File: src/rtl/cache_pkg.sv
// Shared types and geometry for the direct-mapped write-back cache controller.
package cache_pkg;
  localparam int LINES = 16;
  localparam int WORDS = 4;
  localparam int TAG_W = 10;
  localparam int IDX_W = 4;
  localparam int OFF_W = 2;

  typedef enum logic [1:0] {IDLE, LOOKUP, WB, RF} state_e;

  function automatic logic [15:0] sat_inc(input logic [15:0] v);
    return (v == 16'hFFFF) ? v : v + 16'd1;
  endfunction
endpackage

File: src/rtl/cache_array.sv
// Line storage: data words, tags, valid/dirty bits. One combinational read port,
// one word write port that also refreshes the line's tag/valid/dirty.
module cache_array #(
  parameter int LINES = cache_pkg::LINES,
  parameter int WORDS = cache_pkg::WORDS
) (
  input  logic                      clk,
  input  logic                      inv_all_i,
  input  logic [cache_pkg::IDX_W-1:0] rd_idx_i,
  input  logic [cache_pkg::OFF_W-1:0] rd_off_i,
  output logic [31:0]               rd_data_o,
  output logic [cache_pkg::TAG_W-1:0] rd_tag_o,
  output logic                      rd_valid_o,
  output logic                      rd_dirty_o,
  input  logic                      wr_en_i,
  input  logic [cache_pkg::IDX_W-1:0] wr_idx_i,
  input  logic [cache_pkg::OFF_W-1:0] wr_off_i,
  input  logic [31:0]               wr_data_i,
  input  logic [cache_pkg::TAG_W-1:0] wr_tag_i,
  input  logic                      wr_dirty_i
);
  logic [31:0]               data_q [LINES][WORDS];
  logic [cache_pkg::TAG_W-1:0] tag_q [LINES];
  logic [LINES-1:0]          valid_q, dirty_q;

  always_ff @(posedge clk) begin
    if (wr_en_i) begin
      data_q[wr_idx_i][wr_off_i] <= wr_data_i;
      tag_q[wr_idx_i]            <= wr_tag_i;
    end
  end

  // Invalidate-all wins over a concurrent write so reset always leaves every line empty.
  always_ff @(posedge clk) begin
    if (inv_all_i) begin
      valid_q <= '0;
      dirty_q <= '0;
    end else if (wr_en_i) begin
      valid_q[wr_idx_i] <= 1'b1;
      dirty_q[wr_idx_i] <= wr_dirty_i;
    end
  end

  assign rd_data_o  = data_q[rd_idx_i][rd_off_i];
  assign rd_tag_o   = tag_q[rd_idx_i];
  assign rd_valid_o = valid_q[rd_idx_i];
  assign rd_dirty_o = dirty_q[rd_idx_i];
endmodule

File: src/rtl/dm_cache_ctrl.sv
// Direct-mapped, write-back, write-allocate cache controller with hit/miss counters.
module dm_cache_ctrl #(
  parameter int LINES = cache_pkg::LINES,
  parameter int WORDS = cache_pkg::WORDS
) (
  input  logic        clk,
  input  logic        rst,
  input  logic        cpu_req,
  input  logic        cpu_we,
  input  logic [31:0] cpu_addr,
  input  logic [31:0] cpu_wdata,
  output logic [31:0] cpu_rdata,
  output logic        cpu_ready,
  output logic        mem_ren,
  output logic        mem_wen,
  output logic [31:0] mem_addr,
  output logic [31:0] mem_din,
  input  logic [31:0] mem_dout,
  output logic [15:0] hit_cnt,
  output logic [15:0] miss_cnt
);
  import cache_pkg::*;

  state_e      state_q;
  logic        we_q, refill_q;
  logic [15:0] addr_q;
  logic [31:0] wdata_q;
  logic [2:0]  k_q;
  logic [15:0] hit_cnt_q, miss_cnt_q;

  logic [TAG_W-1:0] tag, rd_tag;
  logic [IDX_W-1:0] idx;
  logic [OFF_W-1:0] off, rd_off, wr_off;
  logic [31:0]      rd_data, wr_data;
  logic             rd_valid, rd_dirty, hit, wr_en;
  logic             unused_addr_hi;

  assign unused_addr_hi = ^cpu_addr[31:16];

  assign tag = addr_q[15:6];
  assign idx = addr_q[5:2];
  assign off = addr_q[1:0];

  assign hit    = (state_q == LOOKUP) && rd_valid && (rd_tag == tag);
  assign rd_off = (state_q == WB) ? k_q[1:0] : off;
  // Refill data lags the read strobe by one cycle, so cycle k stores word k-1.
  assign wr_en   = !rst && ((hit && we_q) || (state_q == RF && k_q != 3'd0));
  assign wr_off  = (state_q == RF) ? k_q[1:0] - 2'd1 : off;
  assign wr_data = (state_q == RF) ? mem_dout : wdata_q;

  cache_array #(.LINES(LINES), .WORDS(WORDS)) u_array (
    .clk       (clk),
    .inv_all_i (rst),
    .rd_idx_i  (idx),
    .rd_off_i  (rd_off),
    .rd_data_o (rd_data),
    .rd_tag_o  (rd_tag),
    .rd_valid_o(rd_valid),
    .rd_dirty_o(rd_dirty),
    .wr_en_i   (wr_en),
    .wr_idx_i  (idx),
    .wr_off_i  (wr_off),
    .wr_data_i (wr_data),
    .wr_tag_i  (tag),
    .wr_dirty_i(state_q == LOOKUP)
  );

  always_ff @(posedge clk) begin
    if (rst) begin
      state_q    <= IDLE;
      we_q       <= 1'b0;
      addr_q     <= '0;
      wdata_q    <= '0;
      k_q        <= '0;
      refill_q   <= 1'b0;
      hit_cnt_q  <= '0;
      miss_cnt_q <= '0;
    end else begin
      case (state_q)
        IDLE: if (cpu_req) begin
          we_q     <= cpu_we;
          addr_q   <= cpu_addr[15:0];
          wdata_q  <= cpu_wdata;
          refill_q <= 1'b0;
          state_q  <= LOOKUP;
        end
        LOOKUP: begin
          // The lookup replayed after a refill belongs to the miss already counted.
          if (hit) begin
            if (!refill_q) hit_cnt_q <= sat_inc(hit_cnt_q);
            state_q <= IDLE;
          end else begin
            if (!refill_q) miss_cnt_q <= sat_inc(miss_cnt_q);
            k_q     <= '0;
            state_q <= (rd_valid && rd_dirty) ? WB : RF;
          end
        end
        WB: if (k_q == 3'd3) begin
          k_q     <= '0;
          state_q <= RF;
        end else k_q <= k_q + 3'd1;
        RF: if (k_q == 3'd4) begin
          k_q      <= '0;
          refill_q <= 1'b1;
          state_q  <= LOOKUP;
        end else k_q <= k_q + 3'd1;
        default: state_q <= IDLE;
      endcase
    end
  end

  // Outputs decode the registered state; gating with rst keeps memory quiet during reset.
  assign cpu_ready = !rst && hit;
  assign cpu_rdata = cpu_ready ? rd_data : '0;
  assign mem_wen   = !rst && (state_q == WB);
  assign mem_ren   = !rst && (state_q == RF) && !k_q[2];
  assign mem_addr  = mem_wen ? {16'h0, rd_tag, idx, k_q[1:0]} :
                     mem_ren ? {16'h0, tag, idx, k_q[1:0]} : '0;
  assign mem_din   = mem_wen ? rd_data : '0;
  assign hit_cnt   = rst ? '0 : hit_cnt_q;
  assign miss_cnt  = rst ? '0 : miss_cnt_q;
endmodule

File: config.mk
export PLATFORM = asap7
export DESIGN_NAME = dm_cache_ctrl
export DESIGN_NICKNAME = d
export VERILOG_FILES = /design/src/rtl/cache_pkg.sv /design/src/rtl/cache_array.sv /design/src/rtl/dm_cache_ctrl.sv
export SDC_FILE = /design/constraint.sdc
export NUM_CORES = 2
export LEC_CHECK = 0
export BUFFER_PORTS_ARGS = -buffer_cell BUFx2_ASAP7_75t_R
export CAP_MARGIN = 5
export CORE_AREA = 2 2 81.4 81.6
export CORNER = WC
export DETAILED_ROUTE_END_ITERATION = 12
export DIE_AREA = 0 0 83.4 83.6
export GPL_TIMING_DRIVEN = 1
export HOLD_SLACK_MARGIN = 3.0
export SLEW_MARGIN = 5
export SYNTH_ARGS = -nofsm -noshare
export SYNTH_HDL_FRONTEND = slang
export SYNTH_HIERARCHICAL = 1
export SYNTH_MINIMUM_KEEP_SIZE = 0
export SYNTH_SLANG_ARGS = --single-unit
File: constraint.sdc
# times in ps, capacitances in fF
create_clock -name clk -period 2410 [get_ports clk]
set_input_delay 0 -clock clk [delete_from_list [all_inputs] [get_ports clk]]
set_output_delay 0 -clock clk [all_outputs]
set_load 2 [all_outputs]
==> results.json <==
{
  "status": "finished, final reports clean",
  "holdPathStages": 5,
  "die_x_um": 83.4,
  "area_growth_pct": 4.76,
  "yosysUniqueCellTypes": 46,
  "reg2reg_depth": 19,
  "hold_ws_ps": 19.0,
  "cts_tree": "built",
  "finalCritPeriodShare_pct": 69.1,
  "n_fill_cell": 26425,
  "place_area_um2": 1540,
  "relSlewSlack_pct": 9.88,
  "die_y_um": 83.6,
  "numCtsBuffers": 141,
  "async_flop_share_pct": 0,
  "fmax_mhz": 601,
  "cts.reportedPaths.clkPinSlew_ps": 26,
  "drtPass1Iterations": 5,
  "drive_gt1_share_pct": 23.0,
  "vias_per_cell": 8.22,
  "synth_top_flop_cell": "DFFHQNx1",
  "cts_setup_buffers": 0,
  "post-route-min-period_ps": 1664,
  "netlist_area_um2": 1570,
  "hp-start": "mem_dout[17]",
  "hold-path-endpoint": "u_array/data_q[15][81]",
  "ff2ff_setup_slack_ps": 746,
  "cts-root-buf": "BUFx16f",
  "vias": 108787,
  "cpPeakStageDelay_ps": 145,
  "place.port_buffers": 198,
  "clock_skew_ps": 16.0,
  "crit_type": "reg2reg",
  "setup_viol": 0,
  "hold_buffers": 385,
  "drc": 0,
  "grt.total_usage_pct": 6.84,
  "cp_data_arrival_time_ps": 1817,
  "rsz0062_at_grt": "no",
  "synth-seq-cells": 2327,
  "cpLargestDelayFamily": "simple AND/OR/NAND/NOR gates",
  "grt_overflow": 0,
  "critPathCaptureType": "flop",
  "dp_hpwl_um": 24300,
  "yosysTopAreaCell": "DFFHQNx1",
  "cp_num_buf_inv": 5,
  "final_common_cell": "AO21x1",
  "fin_area_um2": 1650,
  "ir_drop_uv": 866,
  "grt_pass1_wl_um": 58900,
  "tns_ps": 0,
  "synth_top_area_share_pct": 43.2,
  "row_count": 294,
  "place_congestion": 0.552,
  "cp_common_cell": "AO21x1",
  "final_nets": 12190,
  "m3_length_um": 20000,
  "wirelength_um": 41900,
  "m2_length_um": 17800,
  "synth_cells": 12415,
  "die-area_um2": 6970,
  "p_leak_nw": 21200,
  "grt_max_degree": 78,
  "initialDrtViolationCount": 2640,
  "clock_latency_ps": 165,
  "ant_nets": 0,
  "grt_pass1_vias": 91318,
  "seqCellArea_um2": 679,
  "highest_layer": "M5",
  "wl_m4_um": 3470,
  "crit_path_max_fanout": 72,
  "ctsLongestPathBuffers": 4,
  "core_area_um2": 6300,
  "cp-start-kind": "flop",
  "final_cell_mix": "2404 x AO21x1, 2327 x DFFHQNx1, 2166 x NOR2x1, 1014 x NAND2x1, 924 x OA211x2",
  "n_antenna_cell": 0,
  "timing.rr.start": "addr_q[3]",
  "multiInputGateArea_um2": 758,
  "clock_sinks": 2327,
  "powerDensity_nw_per_um2": 1280,
  "hp-class": "in2reg",
  "drv_cap": 0,
  "syn-mean-instance-area_um2": 0.126,
  "cts_resized": 0,
  "cts_htree_levels": 4,
  "rr_endpoint": "u_array/data_q[5][6]",
  "yosysWarnings": 33,
  "pin_count": 231,
  "cp_slowest_cell": "AND3x1",
  "initial_core_util_pct": 24.9,
  "utilization_pct": 26.1,
  "cp.required_ps": 2563,
  "worstPathCellList": "INVx4 -> BUFx5 -> BUFx6f -> NAND2x1 -> OA211x2 -> OR3x1 -> OA211x2 -> AO21x1 -> XOR2x2 -> AND5x1 -> AND4x1 -> AO21x1 -> AND2x2 -> AND3x1 -> AND3x1 -> BUFx2 -> BUFx5 -> NOR2x1 -> AO21x1",
  "drv_slew": 0,
  "tightestPinTransition_ps": 288,
  "synth_area_leaders": "DFFHQNx1 43%, AO21x1 14%, NOR2x1 12%, OA211x2 6.9%, NAND2x1 5.6%",
  "hold_viol": 0,
  "seq_area_frac_synth_pct": 43.2,
  "wl_per_cell_um": 3.17
}
## synth_stat cells, types with 43 or more instances
cell type	n
OR2x2	178
AND2x2	302
OA21x2	163
OR3x1	76
AO21x1	2436
OA211x2	924
AO33x2	45
NOR2x1	2166
INVx1	752
OAI21x1	44
OR5x1	43
DFFHQNx1	2327
BUFx2	1127
AOI211x1	123
AND3x1	167
NAND2x1	1014
AOI21x1	52
BUFx3	150
OR4x1	137
## cell families (layout without fill, tap and decap cells)
kind of cell	count (synthesis)	in the layout	synth area share, %
buffers and inverters	2069	1839	8.53
AOI/OAI and AO/OA	3868	3868	24.7
DFF	2327	2327	43.2
other	1	16	0.00279
and+or+nand+nor	4127	4127	23.3
xor gates and xnor gates	23	23	0.236
## routing by layer
layer | up-vias | GRT usage (%)
M7 | - | 0
M6 | 0 | 0
M5 | 0 | 0.766
M4 | 428 | 1.08
M3 | 5510 | 14.0
M2 | 62280 | 17.2
M1 | 40569 | -
## metrics by stage
stage	total power, mW	instances	setup slack [ps]
finish	2.11	13232	746
global route	2.16	13232	712
CTS	2.12	13232	776
detailed placement	1.27	12594	788
global placement	1.27	12594	786
floorplan	1.21	12430	1320
## worst reg2reg max path, stage delays in order (launching register included)
cell and delay (ps):
DFFHQNx1 101, INVx4 82, BUFx5 154, BUFx6f 117, NAND2x1 46, OA211x2 61
OR3x1 44, OA211x2 59, AO21x1 43, XOR2x2 55, AND5x1 64, AND4x1 58
AO21x1 38, AND2x2 91, AND3x1 155, AND3x1 133, BUFx2 132, BUFx5 119
NOR2x1 69, AO21x1 38
## registers in the layout, summed over array words and instances (netlist names)
name / count
hit_cnt_q: 16
state_q: 2
u_array/tag_q: 160
wdata_q: 32
miss_cnt_q: 16
k_q: 3
we_q: 1
u_array/data_q: 2048
addr_q: 16
refill_q: 1
u_array/dirty_q: 16
u_array/valid_q: 16
## area by class of cell
| class | count | area share, % |
|---|---|---|
| repair buffers | 831 | 4.11 |
| inverters | 755 | 2.04 |
| tie cells | 16 | 0.0425 |
| flip-flops and latches | 2327 | 41.2 |
| clock inverters | 26 | 0.199 |
| well taps | 1032 | 1.83 |
| multi-input cells | 8018 | 46.1 |
| clock buffers | 227 | 4.44 |
## worst max-delay path by stage
| stage | startpoint | endpoint | slack (ps) | cells past startpoint |
|---|---|---|---|---|
| floorplan | addr_q[3] | u_array/data_q[1][35] | 1320 | 22 |
| global placement | addr_q[3] | u_array/data_q[5][0] | 786 | 19 |
| detailed placement | addr_q[3] | u_array/data_q[5][6] | 788 | 19 |
| finish | addr_q[3] | u_array/data_q[5][6] | 746 | 19 |
| CTS | addr_q[3] | u_array/data_q[5][6] | 776 | 19 |
| global route | addr_q[3] | u_array/data_q[5][6] | 712 | 19 |
## power breakdown
| group | internal, mW | switching (mW) |
|---|---|---|
| Combinational | 0.118 | 0.186 |
| Clock | 0.530 | 0.331 |
| Sequential | 0.918 | 0.00780 |
Note: power is estimated with default switching activity, not from simulation.
